### src/rtl/t_ff_pkg.sv
// Shared definitions for the T flip-flop counter bank: mode encoding and helpers.
package t_ff_pkg;

    typedef logic [1:0] mode_t;

    localparam mode_t MODE_TOGGLE = 2'b00;
    localparam mode_t MODE_UP     = 2'b01;
    localparam mode_t MODE_DOWN   = 2'b10;
    localparam mode_t MODE_LOAD   = 2'b11;

    // True when the mode moves the register as a binary counter.
    function automatic logic is_count_mode(input mode_t m);
        return (m == MODE_UP) || (m == MODE_DOWN);
    endfunction

endpackage

### src/rtl/t_ff_cell.sv
// Single-bit T flip-flop: toggles on a rising edge when t=1, async active-low reset to rst_val.
module t_ff_cell (
    input  logic clk,
    input  logic reset_n,
    input  logic rst_val,
    input  logic t,
    output logic q,
    output logic qb
);

    always_ff @(posedge clk or negedge reset_n) begin
        if (!reset_n) begin
            q <= rst_val;
        end else begin
            q <= q ^ t;
        end
    end

    assign qb = ~q;

endmodule

### src/rtl/t_ff_counter.sv
// WIDTH-bit toggle/up/down/load register built from T cells; every update is a per-bit toggle vector.
module t_ff_counter
    import t_ff_pkg::*;
#(
    parameter int               WIDTH     = 4,
    parameter bit               SATURATE  = 1'b0,
    parameter logic [WIDTH-1:0] RESET_VAL = '0
) (
    input  logic             clk,
    input  logic             reset_n,
    input  logic             en,
    input  logic             clr,
    input  mode_t            mode,
    input  logic [WIDTH-1:0] t,
    input  logic [WIDTH-1:0] load_val,
    output logic [WIDTH-1:0] q,
    output logic [WIDTH-1:0] qb,
    output logic             tc,
    output logic             ovf
);

    logic [WIDTH-1:0] te;
    logic [WIDTH-1:0] up_te;
    logic [WIDTH-1:0] dn_te;
    logic             at_max;
    logic             at_min;
    logic             boundary;

    // Ripple-carry toggle enables: bit i flips when all lower bits are 1 (up) or 0 (down).
    always_comb begin
        logic up_carry;
        logic dn_carry;
        up_te    = '0;
        dn_te    = '0;
        up_carry = 1'b1;
        dn_carry = 1'b1;
        for (int i = 0; i < WIDTH; i++) begin
            up_te[i] = up_carry;
            dn_te[i] = dn_carry;
            up_carry = up_carry & q[i];
            dn_carry = dn_carry & ~q[i];
        end
    end

    assign at_max = &q;
    assign at_min = ~|q;

    always_comb begin
        te       = '0;
        boundary = 1'b0;
        if (clr) begin
            // Clearing is toggling every bit that is currently set.
            te = q;
        end else if (en) begin
            case (mode)
                MODE_TOGGLE: te = t;
                MODE_UP: begin
                    boundary = at_max;
                    te       = (at_max && SATURATE) ? '0 : up_te;
                end
                MODE_DOWN: begin
                    boundary = at_min;
                    te       = (at_min && SATURATE) ? '0 : dn_te;
                end
                MODE_LOAD:   te = q ^ load_val;
                default:     te = '0;
            endcase
        end
    end

    for (genvar i = 0; i < WIDTH; i++) begin : g_cell
        t_ff_cell u_cell (
            .clk     (clk),
            .reset_n (reset_n),
            .rst_val (RESET_VAL[i]),
            .t       (te[i]),
            .q       (q[i]),
            .qb      (qb[i])
        );
    end

    // boundary is only ever raised for an enabled UP/DOWN edge without clr.
    always_ff @(posedge clk or negedge reset_n) begin
        if (!reset_n) begin
            tc  <= 1'b0;
            ovf <= 1'b0;
        end else if (clr) begin
            tc  <= 1'b0;
            ovf <= 1'b0;
        end else begin
            tc <= boundary && is_count_mode(mode);
            if (boundary) begin
                ovf <= 1'b1;
            end
        end
    end

endmodule

### config.mk
export PLATFORM = asap7
export DESIGN_NAME = t_ff_counter
export DESIGN_NICKNAME = d
export VERILOG_FILES = /design/src/rtl/t_ff_pkg.sv /design/src/rtl/t_ff_cell.sv /design/src/rtl/t_ff_counter.sv
export SDC_FILE = /design/constraint.sdc
export NUM_CORES = 1
export LEC_CHECK = 0
export ABC_AREA = 1
export ABC_CLOCK_PERIOD_IN_PS = 431
export BUFFER_PORTS_ARGS = -buffer_cell BUFx4_ASAP7_75t_R
export CELL_PAD_IN_SITES_DETAIL_PLACEMENT = 0
export CELL_PAD_IN_SITES_GLOBAL_PLACEMENT = 1
export CORE_AREA = 1 1 6.1 6.3
export CORNER = BC
export CTS_CLUSTER_DIAMETER = 5
export DETAILED_ROUTE_END_ITERATION = 7
export DIE_AREA = 0 0 7.1 7.3
export GPL_ROUTABILITY_DRIVEN = 0
export PLACE_DENSITY = 0.85
export SLEW_MARGIN = 20
export SYNTH_ARGS = -nofsm -noshare
export SYNTH_HDL_FRONTEND = slang
export SYNTH_SLANG_ARGS = --single-unit
### constraint.sdc
# times in ps, capacitances in fF
create_clock -name clk -period 431 [get_ports clk]
set_clock_uncertainty 5 [all_clocks]
set_input_delay 107.75 -clock clk [delete_from_list [all_inputs] [get_ports clk]]
set_output_delay 107.75 -clock clk [all_outputs]
set_load 0.5 [all_outputs]
### asap7_excerpts/config.mk
# Some lines of asap7/config.mk
# The design's config.mk overrides what is set with ?=.
export DONT_USE_CELLS          = *x1p*_ASAP7* *xp*_ASAP7*
export DONT_USE_CELLS          += SDF* ICG*
export PLACE_DENSITY ?= 0.60
export MIN_ROUTING_LAYER       ?= M2
export MIN_CLK_ROUTING_LAYER   ?= M4
export MAX_ROUTING_LAYER       ?= M7
### asap7_excerpts/tech.lef
# Some lines of asap7/lef/asap7_tech_1x_201209.lef
LAYER M2
  TYPE ROUTING ;
  DIRECTION HORIZONTAL ;
  WIDTH 0.018 ;
  PITCH 0.045 0.036 ;
END M2
LAYER M3
  TYPE ROUTING ;
  DIRECTION VERTICAL ;
  PITCH 0.036 ;
  WIDTH 0.018 ;
END M3
LAYER M4
  TYPE ROUTING ;
  DIRECTION HORIZONTAL ;
  PITCH 0.048 ;
  WIDTH 0.024 ;
END M4
LAYER M5
  TYPE ROUTING ;
  DIRECTION VERTICAL ;
  PITCH 0.048 ;
  WIDTH 0.024 ;
END M5
LAYER M6
  TYPE ROUTING ;
  DIRECTION HORIZONTAL ;
  PITCH 0.064 ;
  WIDTH 0.032 ;
END M6
LAYER M7
  TYPE ROUTING ;
  DIRECTION VERTICAL ;
  PITCH 0.064 ;
  WIDTH 0.032 ;
  TYPE ROUTING ;
  DIRECTION VERTICAL ;
END M7
# Some lines of asap7/lef/asap7sc7p5t_28_R_1x_220121a.lef
SITE asap7sc7p5t
  CLASS CORE ;
  SIZE 0.054 BY 0.270 ;
END asap7sc7p5t
### asap7_excerpts/setRC.tcl
# Some lines of asap7/setRC.tcl
# kohm/um and fF/um, for estimates until the routed wires are extracted.
set_layer_rc -layer M2 -resistance 4.62311E-02 -capacitance 1.84542E-01
set_layer_rc -layer M3 -resistance 3.63251E-02 -capacitance 1.53955E-01
set_layer_rc -layer M4 -resistance 2.03083E-02 -capacitance 1.89434E-01
set_layer_rc -layer M5 -resistance 1.93005E-02 -capacitance 1.71593E-01
set_layer_rc -layer M6 -resistance 1.18619E-02 -capacitance 1.76146E-01
set_layer_rc -layer M7 -resistance 1.25311E-02 -capacitance 1.47030E-01
set_wire_rc -signal -resistance 3.23151E-02 -capacitance 1.73323E-01
set_wire_rc -clock -resistance 5.13971E-02 -capacitance 1.44549E-01
### asap7_excerpts/cells.lib
/* An excerpt, not the whole library; the values are those that the flow read. It holds, for a
   selection of cell families, the type with the most total area after synthesis of the first run.
   Some cells of the worst setup path after layout of the first run are included. Delay tables are
   given for some arcs of that path, cut to the rows and columns near its slews and loads. Further
   tables are examples, with their first few index points only. Units and nominal conditions, the
   same in each file, are given once. Everything else is left out. */
/* asap7/lib/NLDM/asap7sc7p5t_INVBUF_RVT_FF_nldm_220122.lib.gz */
library (asap7sc7p5t_INVBUF_RVT_FF_nldm_211120) {
  delay_model : table_lookup;
  capacitive_load_unit (1,ff);
  leakage_power_unit : "1pW";
  time_unit : "1ps";
  voltage_unit : "1V";
  nom_temperature : 0;
  nom_voltage : 0.77;
  operating_conditions (PVT_0P77V_0C) {
    process : 1;
    temperature : 0;
    voltage : 0.77;
  }
  lu_table_template (delay_template_7x7_x1) {
    variable_1 : input_net_transition;
    variable_2 : total_output_net_capacitance;
  }
  cell (BUFx4_ASAP7_75t_R) {
    area : 0.10206;
    pin (Y) {
      direction : output;
      function : "A";
      timing () {
        related_pin : "A";
        timing_sense : positive_unate;
        timing_type : combinational;
        cell_fall (delay_template_7x7_x1) {
          index_1 ("20, 40, 80, 160");
          index_2 ("2.88, 5.76");
          values ( \
            "23.9217, 26.5185", \
            "30.1347, 32.7855", \
            "38.9961, 41.8456", \
            "51.3636, 54.4924" \
          );
        }
      }
    }
    pin (A) {
      direction : input;
      capacitance : 0.581966;
    }
  }
}
/* asap7/lib/NLDM/asap7sc7p5t_OA_RVT_FF_nldm_211120.lib.gz */
library (asap7sc7p5t_OA_RVT_FF_nldm_211120) {
  cell (OAI21x1_ASAP7_75t_R) {
    area : 0.11664;
    leakage_power () {
      value : 91.5746;
    }
    pin (Y) {
      direction : output;
      function : "(!A1 * !A2) + (!B)";
    }
    pin (A1) {
      direction : input;
      capacitance : 1.23921;
    }
    pin (A2) {
      direction : input;
      capacitance : 1.07892;
    }
    pin (B) {
      direction : input;
      capacitance : 1.37889;
    }
  }
}
/* asap7/lib/NLDM/asap7sc7p5t_SIMPLE_RVT_FF_nldm_211120.lib.gz */
library (asap7sc7p5t_SIMPLE_RVT_FF_nldm_250407) {
  cell (NOR2x2_ASAP7_75t_R) {
    area : 0.1458;
    cell_leakage_power : 91.7483;
    leakage_power () {
      value : 91.7483;
    }
    pin (Y) {
      direction : output;
      function : "(!A * !B)";
    }
    pin (A) {
      direction : input;
      capacitance : 2.10831;
    }
    pin (B) {
      direction : input;
      capacitance : 2.22658;
    }
  }
}
/* asap7/lib/NLDM/asap7sc7p5t_SEQ_RVT_FF_nldm_220123.lib */
library (asap7sc7p5t_SEQ_RVT_FF_nldm_220123) {
  lu_table_template (delay_template_7x7) {
    variable_1 : input_net_transition;
    variable_2 : total_output_net_capacitance;
  }
  power_lut_template (passive_power_template_7x1) {
    variable_1 : input_transition_time;
  }
  cell (DFFASRHQNx1_ASAP7_75t_R) {
    area : 0.37908;
    leakage_power () {
      value : 190.671;
    }
    pin (QN) {
      direction : output;
      function : "IQN";
      timing () {
        related_pin : "CLK";
        timing_sense : non_unate;
        timing_type : rising_edge;
        cell_fall (delay_template_7x7) {
          index_1 ("5, 10");
          index_2 ("5.76, 11.52, 23.04");
          values ( \
            "56.3899, 71.9257, 99.6584", \
            "57.9249, 73.4601, 101.169" \
          );
        }
      }
    }
    pin (CLK) {
      direction : input;
      capacitance : 0.503152;
      internal_power () {
        when : "(!D * !RESETN * !SETN * !QN)";
        rise_power (passive_power_template_7x1) {
          index_1 ("5, 10");
          values ( \
            "0.3345, 0.32966" \
          );
        }
      }
    }
    pin (D) {
      direction : input;
      capacitance : 0.623429;
    }
    pin (RESETN) {
      direction : input;
      capacitance : 0.802909;
    }
    pin (SETN) {
      direction : input;
      capacitance : 1.16446;
    }
    ff (IQN,IQNN) {
      clear : "!SETN";
      clocked_on : "CLK";
      next_state : "!D";
      preset : "!RESETN";
    }
  }
}
### Word-level counts from Yosys, hierarchy flattened

Index checks and enable logic that the tools add are counted.

| storage, ports and cells | value |
|---|---|
| word-level logic and storage cells | 38 |
| bits of input ports | 14 |
| bits in registers | 6 |
| output and inout bits | 10 |

| cells by class | value |
|---|---|
| equality and inequality tests | 3 |
| reductions and logical operators | 7 |
| muxes and demuxes | 9 |
| bitwise gates (word level) | 13 |

Operators by type and width:

| kind | number |
|---|---|
| $pmux 4 s4 | 1 |
| $mux 4 | 2 |
| $mux 1 | 5 |
| $and 1x1->1 | 4 |
| $eq 2x2->1 const B | 2 |
| $not 1->1 | 4 |
| $reduce_and 4->1 | 1 |
| $reduce_or 4->1 | 1 |
| $xor 1x1->1 | 4 |
| $xor 4x4->4 | 1 |
| $eq 2x1->1 const B | 1 |
| $logic_not 2->1 | 1 |
| $pmux 1 s2 | 1 |
| $reduce_bool 2->1 | 1 |
| $logic_and 1x1->1 | 1 |
| $logic_not 1->1 | 1 |
| $logic_or 1x1->1 | 1 |

### Depth between registers and ports, before layout

Gate-level depths: netlist of the first run.

| depth | value |
|---|---|
| depth in word-level cells | 7 |
| mapped depth | 8 |

### Worst setup path before layout of the first run

OpenSTA, ideal clock, no wires.

| path | value |
|---|---|
| kind | input port to flip-flop |
| from | input mode[1] |
| to | register g_cell[2].u_cell.q |
| slack | 220.1 ps |
| library setup time | 15.0 ps |
| required time | 411.0 ps |
| cell stages on the path | 7 |
| arrival | 190.9 ps |
| path buffers | 1 |
| cell sequence | BUFx6f NOR2x2 NAND2x2 NAND3x1 OAI21x1 AND2x4 NOR2x2 |

| between the ends | value |
|---|---|
| cells in the longest elaborated chain, start to end | 5 |

RTL lines:

| item | RTL line | RTL |
|---|---|---|
| start, declared | t_ff_counter.sv:13 | `input mode_t mode,` |
| $eq 2x2->1, or another cell as far along | t_ff_counter.sv:55 | `case (mode)` |
| $pmux 4 s4 (*) | t_ff_counter.sv:55 |  |
| $mux 4 (*) | t_ff_counter.sv:54 | `end else if (en) begin` |
| $mux 4 (*) | t_ff_counter.sv:51 | `if (clr) begin` |
| $xor 1x1->1 (*) | t_ff_cell.sv:15 | `q <= q ^ t;` |
| end signal, assigned | t_ff_cell.sv:13 | `q <= rst_val;` |
| end signal, assigned | t_ff_cell.sv:15 |  |
| end, declared | t_ff_cell.sv:7 | `output logic q,` |

Mark *: on every way between the ends. The rest lies on a longest branch, timed or not.
A chain may end at the register's enable or synchronous reset.

### Worst setup path in the final report of the first run

| path | value |
|---|---|
| from | register g_cell[0].u_cell.q |
| to | output qb[0] |

| between the ends | value |
|---|---|
| cells in the longest elaborated chain, start to end | 1 |

RTL lines:

| item | RTL line | RTL |
|---|---|---|
| start, declared | t_ff_cell.sv:7 |  |
| start signal, assigned | t_ff_cell.sv:13 |  |
| start signal, assigned | t_ff_cell.sv:15 |  |
| $not 1->1 | t_ff_cell.sv:19 | `assign qb = ~q;` |
| end, declared | t_ff_counter.sv:17 | `output logic [WIDTH-1:0] qb,` |

No other way between the ends.

### Use of the excerpt's cells after synthesis of the first run

Instances and area:

| cell | number | area (um^2) |
|---|---|---|
| DFFASRHQNx1 | 6 | 2.274 |
| OAI21x1 | 12 | 1.400 |
| NOR2x2 | 5 | 0.729 |
| other types (19) | 58 | 5.395 |
| total | 81 | 9.798 |

### Cell delays on the worst setup path of the routed design of the first run

With extracted wires. A load is pins plus wire; the timer also models wire resistance, so a delay can differ from the table's value at that load.

| start of the path | value |
|---|---|
| kind | flip-flop to output port |
| clock arrival at the launching flip-flop | 25.7 ps |

Arc by arc:

| cell | timing arc | transitions | wire delay to the input (ps) | slew at the input (ps) | load (fF) | cell delay (ps) | arrival at the output (ps) |
|---|---|---|---|---|---|---|---|
| DFFASRHQNx1 | CLK -> QN | rise -> fall | 0.0 | 8.4 | 11.82 | 72.4 | 98.1 |
| BUFx4 | A -> Y | fall -> fall | 1.0 | 72.5 | 0.73 | 35.2 | 134.4 |

| at the end point | value |
|---|---|
| arrival | 134.4 ps |
| required time | 318.2 ps |
| slack | 183.8 ps |

==> impl_metrics.tcl, run 1 <==
set metrics [dict create \
    synthesis.area_um2 9.80 \
    routed_via_density 4.71 \
    insertion_delay_ps 26 \
    critPathLaunchType "flop" \
    cts_buffers 3 \
    critical_path.top_delay_family "flip-flops" \
    synthSimpleGateAreaFrac 0.317 \
    grt_pass1_vias 687 \
    worst_slack_ps 184 \
    p_per_area_nw_per_um2 5450 \
    seqPwrFrac 0.291 \
    mostFrequentLayoutCell "BUFx4" \
    die-area_um2 51.8 \
    period_share 0.573 \
    cp_max_fo 9 \
    synthToLayoutAreaGrowth_pct 29.6 \
    leakage_nw 7.20 \
    power.switching_mw 0.0266 \
    std_cell_rows 19 \
    dpl_worst_slack_ps 202 \
    synth_xor_area_frac 0.0327 \
    initial_utilization 0.380 \
    placed_area_um2 12.5 \
    critical_path_class "reg2out" \
    cts_sinks 6 \
    nets 117 \
    setup_violations 0 \
    m4_usage 0.0179 \
    clkTransAtPathRegs_ps 8 \
    core-area_um2 25.8 \
    power_frac_comb 0.476 \
    timing.setup.tns_ps 0 \
    regArea_um2 2.27 \
    wl_m2_um 49 \
    routedWlPerCell_um 1.06 \
    port_buffers 23 \
    synth_adder_area_share 0 \
    slew_violations 0 \
    hp-class "reg2reg" \
    grt_pass1_wl_um 265 \
    use_m2 0.0696 \
    htreeDepth 1 \
    io_pins 24 \
    timing.final.hold_violations 0 \
    cts_tree "built" \
    root_buffer "BUFx2" \
    yosysWarnings 1 \
    m3_length_um 73 \
    ff2ff_setup_slack_ps 251 \
    r2r-start "g_cell[0].u_cell.q" \
    fillers 154 \
    final_cell_mix "BUFx4, OAI21x1" \
    gr-total-overflow 0 \
    grtUsagem3 0.0862 \
    critical_path.max_stage_delay_ps 72 \
    post_cts.repair.setup_buffers 0 \
    via_count 655 \
    first_pass_iters 2 \
    busiest_layer "M3" \
    worstPathArrival_ps 134 \
    final_cell_area_um2 12.7 \
    die_w_um 7.10 \
    crit_path_end_kind "output port" \
    grt_usage 0.0412 \
    drc_errors 0 \
    relSlewSlack 0.744 \
    wl_um 148 \
    p_clk_frac 0.233 \
    crit_chain "BUFx4" \
    synthDistinctLibCells 22 \
    synth_compound_area_frac 0.234 \
    drtIter0Drc 2 \
    drive_gt1_frac 0.515 \
    startpoint "g_cell[0].u_cell.q" \
    ant_nets 0 \
    grt_max_degree 10 \
    maxCapViolations 0 \
    crit_slowest_cell "DFFASRHQNx1" \
    period_needed_ps 247 \
    route.m4.wl_um 13 \
    hp-start "ovf" \
    timing.fmax_mhz 4050 \
    rsz0062_at_grt "false" \
    die_h_um 7.30 \
    synth_comb_area_leader "simple AND/OR/NAND/NOR gates" \
    holdBufCountCts 0 \
    ctsResizeCount 0 \
    status "complete, no violations" \
    crit_buf_inv 1 \
    yosysSeqAreaShare 0.232 \
    dp_hpwl_um 143 \
    cts_buffer_depth 2 \
    multi_input_area_um2 5.72 \
    ys_ff_latch 6 \
    syn_inst 81 \
    vdd_drop_max_mv 2.40 \
    num_antenna_cells 0 \
    cp.required_ps 318 \
    worstMarginPinSlew_ps 81.9 \
    sw_frac_of_total 0.384 \
    syn_avg_cell_area_um2 0.121 \
    intPower_mw 0.0427 \
]
## kinds of logic (layout without fill, tap and decap cells)
logic type / after synthesis / count (layout)
buffers and inverters: 25 / 40
flip-flops: 6 / 6
other: 1 / 6
XOR/XNOR: 2 / 2
AO/OA/AOI/OAI: 20 / 20
AND/OR/NAND/NOR: 27 / 27
## cell usage after synthesis
cell type	instances	area, µm²
TIEHIx1	1	0.0437
NOR2x1	5	0.437
OAI21x1	12	1.40
NAND2x2	3	0.437
XOR2x2	1	0.160
NOR2x2	5	0.729
AO21x2	2	0.204
OA21x2	1	0.102
DFFASRHQNx1	6	2.27
BUFx6f	2	0.292
INVx2	5	0.292
BUFx4f	1	0.117
NAND3x1	1	0.160
AOI21x1	5	0.583
NAND2x1	6	0.525
OR4x1	2	0.204
INVx1	6	0.262
AND2x4	3	0.437
AND2x2	2	0.175
XNOR2x2	1	0.160
INVx3	3	0.219
BUFx2	8	0.583
## path summary, 6_finish.rpt
| path | end | cells past startpoint |
|---|---|---|
| max | qb[0] | 1 |
| min | ovf | 1 |
| max reg2reg | g_cell[2].u_cell.q | 7 |
| min reg2reg | ovf | 1 |
| max in group asynchronous | ovf | 1 |
| min in group asynchronous | tc | 1 |
## metal layers
layer  vias to the layer above  part of all wire
M4                          16             0.088
M2                         336              0.33
M1                         276                 -
M5                           0             0.088
M7                           -                 0
M6                           0                 0
M3                          27              0.49
## sequential cells by signal, summed over array words and instances (netlist names)
signal           cells
g_cell.u_cell.q      4
ovf                  1
tc                   1
## per-stage QoR
step | power, mW | instances | hold slack, ps | util
3_5_place_dp | 0.0537 | 136 | 34.9 | 0.484
3_3_place_gp | 0.0535 | 136 | 34.2 | 0.484
4_1_cts | 0.0699 | 139 | 35.1 | 0.493
6_report | 0.0693 | 139 | 35.0 | 0.493
5_1_grt | 0.0718 | 139 | 36.7 | 0.493
2_1_floorplan | 0.0454 | 86 | 32.8 | -
## power by group through the flow
stage	combinational [mW]	sequential (mW)	clock, mW
floorplan	0.0273	0.0182	0
global placement	0.0331	0.0204	0
detailed placement	0.0333	0.0205	0
CTS	0.0333	0.0202	0.0164
global route	0.0345	0.0204	0.0168
finish	0.0330	0.0202	0.0161
## cell type report
class,instances,area share
Sequential cell,6,0.179
Multi-Input combinational cell,49,0.450
Inverter,14,0.0608
Timing Repair Buffer,23,0.185
Clock buffer,3,0.0172
Tap cell,38,0.0873
Tie cell,6,0.0207
(Power assumes the default switching activity.)
==> run 2, diff against run 1 <==
- ABC_AREA: 1 -> 0
- ABC_CLOCK_PERIOD_IN_PS: 431 -> 235
- CORE_AREA: 1 1 6.1 6.3 -> 1 1 6 6.2
- DIE_AREA: 0 0 7.1 7.3 -> 0 0 7 7.2
- PLACE_DENSITY: 0.85 -> 0.81
- clock period: 431 -> 235 ps (I/O delays scaled with it)
==> run 2 against run 1 <==
Compared with the run above:
- clock-buffer cell count did not move
- routed wire length up 2.0%
- worst setup slack worse by 150 ps
- global-route usage rose by 0.18 points
- final cell count fell by 10%
- largest cell class unchanged
- largest power group unchanged
==> impl_metrics.tcl, run 2 <==
set metrics [dict create \
    status "complete, no violations" \
    root_buffer "BUFx2" \
    finalPower_mw 0.125 \
    synth_most_common_cell "BUFx2" \
    post_cts.repair.setup_buffers 0 \
    critical_path.top_delay_family "flip-flops" \
    grt_pass1_vias 680 \
    async_flop_share 1.00 \
    cts_buffers 3 \
    worstMarginPinSlew_ps 54.2 \
    p_per_area_nw_per_um2 10700 \
    drive_gt1_frac 0.551 \
    die_w_um 7 \
    critical_path_class "reg2out" \
    grt_usage 0.0430 \
    synthTopCellsByArea "DFFASRHQNx1, BUFx2, AND5x2" \
    startpoint "g_cell[0].u_cell.q" \
    wl_um 151 \
    yosysSeqAreaShare 0.260 \
    std_cell_rows 18 \
    crit_path_end_kind "output port" \
    reg.largest.list "g_cell.u_cell.q (4), ovf (1), tc (1)" \
    cp_max_fo 7 \
    leakage_nw 6.74 \
    ff2ff_setup_slack_ps 58 \
    synthesis.area_um2 8.73 \
    initial_utilization 0.362 \
    yosysTopAreaCellShare 0.260 \
    timing.setup.tns_ps 0 \
    hp-class "in2async" \
    synth_flop_cell "DFFASRHQNx1" \
    drtIter0Drc 5 \
    ant_nets 0 \
    ys_top_cells_by_count "BUFx2, INVx1, DFFASRHQNx1" \
    largest_reg_flops 4 \
    die-area_um2 50.4 \
    ys_ff_latch 6 \
    routedWlPerCell_um 1.21 \
    dp_hpwl_um 134 \
    first_pass_iters 2 \
    cts_sinks 6 \
    timing.final.hold_violations 0 \
    r2r-start "g_cell[0].u_cell.q" \
    num_antenna_cells 0 \
    r2r_end "g_cell[2].u_cell.q" \
    relSlewSlack 0.831 \
    vdd_drop_max_mv 3.47 \
    worst-path-stages 2 \
    maxCapViolations 0 \
    cp.required_ps 171 \
    largest-register "g_cell.u_cell.q" \
    holdBufCountCts 0 \
    worstPathArrival_ps 135 \
    core-area_um2 24.1 \
    crit_chain "INVx1 -> BUFx4" \
    die_h_um 7.20 \
    cts_buffer_depth 2 \
    period_share 0.847 \
    reg2regPathDepth 5 \
    synthDistinctLibCells 26 \
    final_cell_mix "BUFx4, INVx1, DFFASRHQNx1, TIEHIx1, AND2x2" \
    dpl_worst_slack_ps 50.5 \
    htreeDepth 1 \
    mostFrequentLayoutCell "BUFx4" \
    critPathLaunchType "flop" \
    via_count 629 \
    insertion_delay_ps 26 \
    setup_violations 0 \
    timing.fmax_mhz 5020 \
    drc_errors 0 \
    slew_violations 0 \
    crit_buf_inv 2 \
    nets 105 \
    clkTransAtPathRegs_ps 9 \
    synthToLayoutAreaGrowth_pct 34.7 \
    port_buffers 23 \
    cts_tree "built" \
    routed_via_density 5.03 \
    period_needed_ps 199 \
    crit_slowest_cell "DFFASRHQNx1" \
    syn_inst 68 \
    syn_avg_cell_area_um2 0.128 \
    gr-total-overflow 0 \
    worst_slack_ps 35.9 \
    grt_pass1_wl_um 270 \
    ctsResizeCount 0 \
    io_pins 24 \
    rsz0062_at_grt "false" \
    critPathCapture "q[0]" \
    yosysTopAreaCell "DFFASRHQNx1" \
    grt_max_degree 9 \
    critical_path.max_stage_delay_ps 61 \
    yosysWarnings 1 \
]
run 2: cell types whose count changed after synthesis, moves of 3 or more:
cell / delta
INVx2: -4
INVx3: -3
AO21x1: +4
NAND2x2: -3
OR2x2: +3
OAI21x1: -10
AND2x2: +3
NAND2x1: -4
NOR2x2: -4
run 2: final cells by class:
cell class / instances / area (µm²)
Timing Repair Buffer: 23 / 2.35
Inverter: 9 / 0.467
Clock buffer: 3 / 0.219
Multi-Input combinational cell: 42 / 5.15
Tie cell: 6 / 0.262
Fill cell: 127 / 12.4
Sequential cell: 6 / 2.27
Tap cell: 36 / 1.05
run 2: worst min-delay path by stage:
stage,endpoint,cells after the start
2_1_floorplan,ovf,1
3_3_place_gp,ovf,1
3_5_place_dp,ovf,1
4_1_cts,tc,1
5_1_grt,tc,1
6_report,tc,1
run 2: cell families (layout without fill, tap and decap cells):
logic type | after synthesis | in the layout | synth area share
buffers and inverters | 19 | 35 | 0.145
AO/OA/AOI/OAI | 15 | 15 | 0.209
XOR/XNOR | 5 | 5 | 0.0952
other | 1 | 6 | 0.00501
flip-flops | 6 | 6 | 0.260
AND/OR/NAND/NOR | 22 | 22 | 0.285
run 2: layer usage:
layer | track usage | wire (µm) | up-vias
M2 | 0.0781 | 58 | 331
M1 | - | - | 248
M7 | 0 | 0 | -
M5 | 0.0241 | 11 | 0
M6 | 0 | 0 | 0
M4 | 0.0270 | 12 | 16
M3 | 0.0835 | 68 | 34
run 2: report_power, final:
part | total [mW] | internal (mW) | switching (mW)
registers | 0.0368 | 0.0301 | 0.00669
logic | 0.0585 | 0.0358 | 0.0227
clock network | 0.0301 | 0.0169 | 0.0132
total | 0.125 | 0.0828 | 0.0426
run 2: stage by stage:
stage                     cell area [µm²]   util  hold WS, ps  instances
after floorplan                      8.95      -         33.3         73
after global placement               11.5  0.478         34.3        122
after detailed placement             11.5  0.478         34.8        122
after CTS                            11.8  0.487         24.6        125
after global routing                 11.8  0.487         23.6        125
final                                11.8  0.487         25.0        125
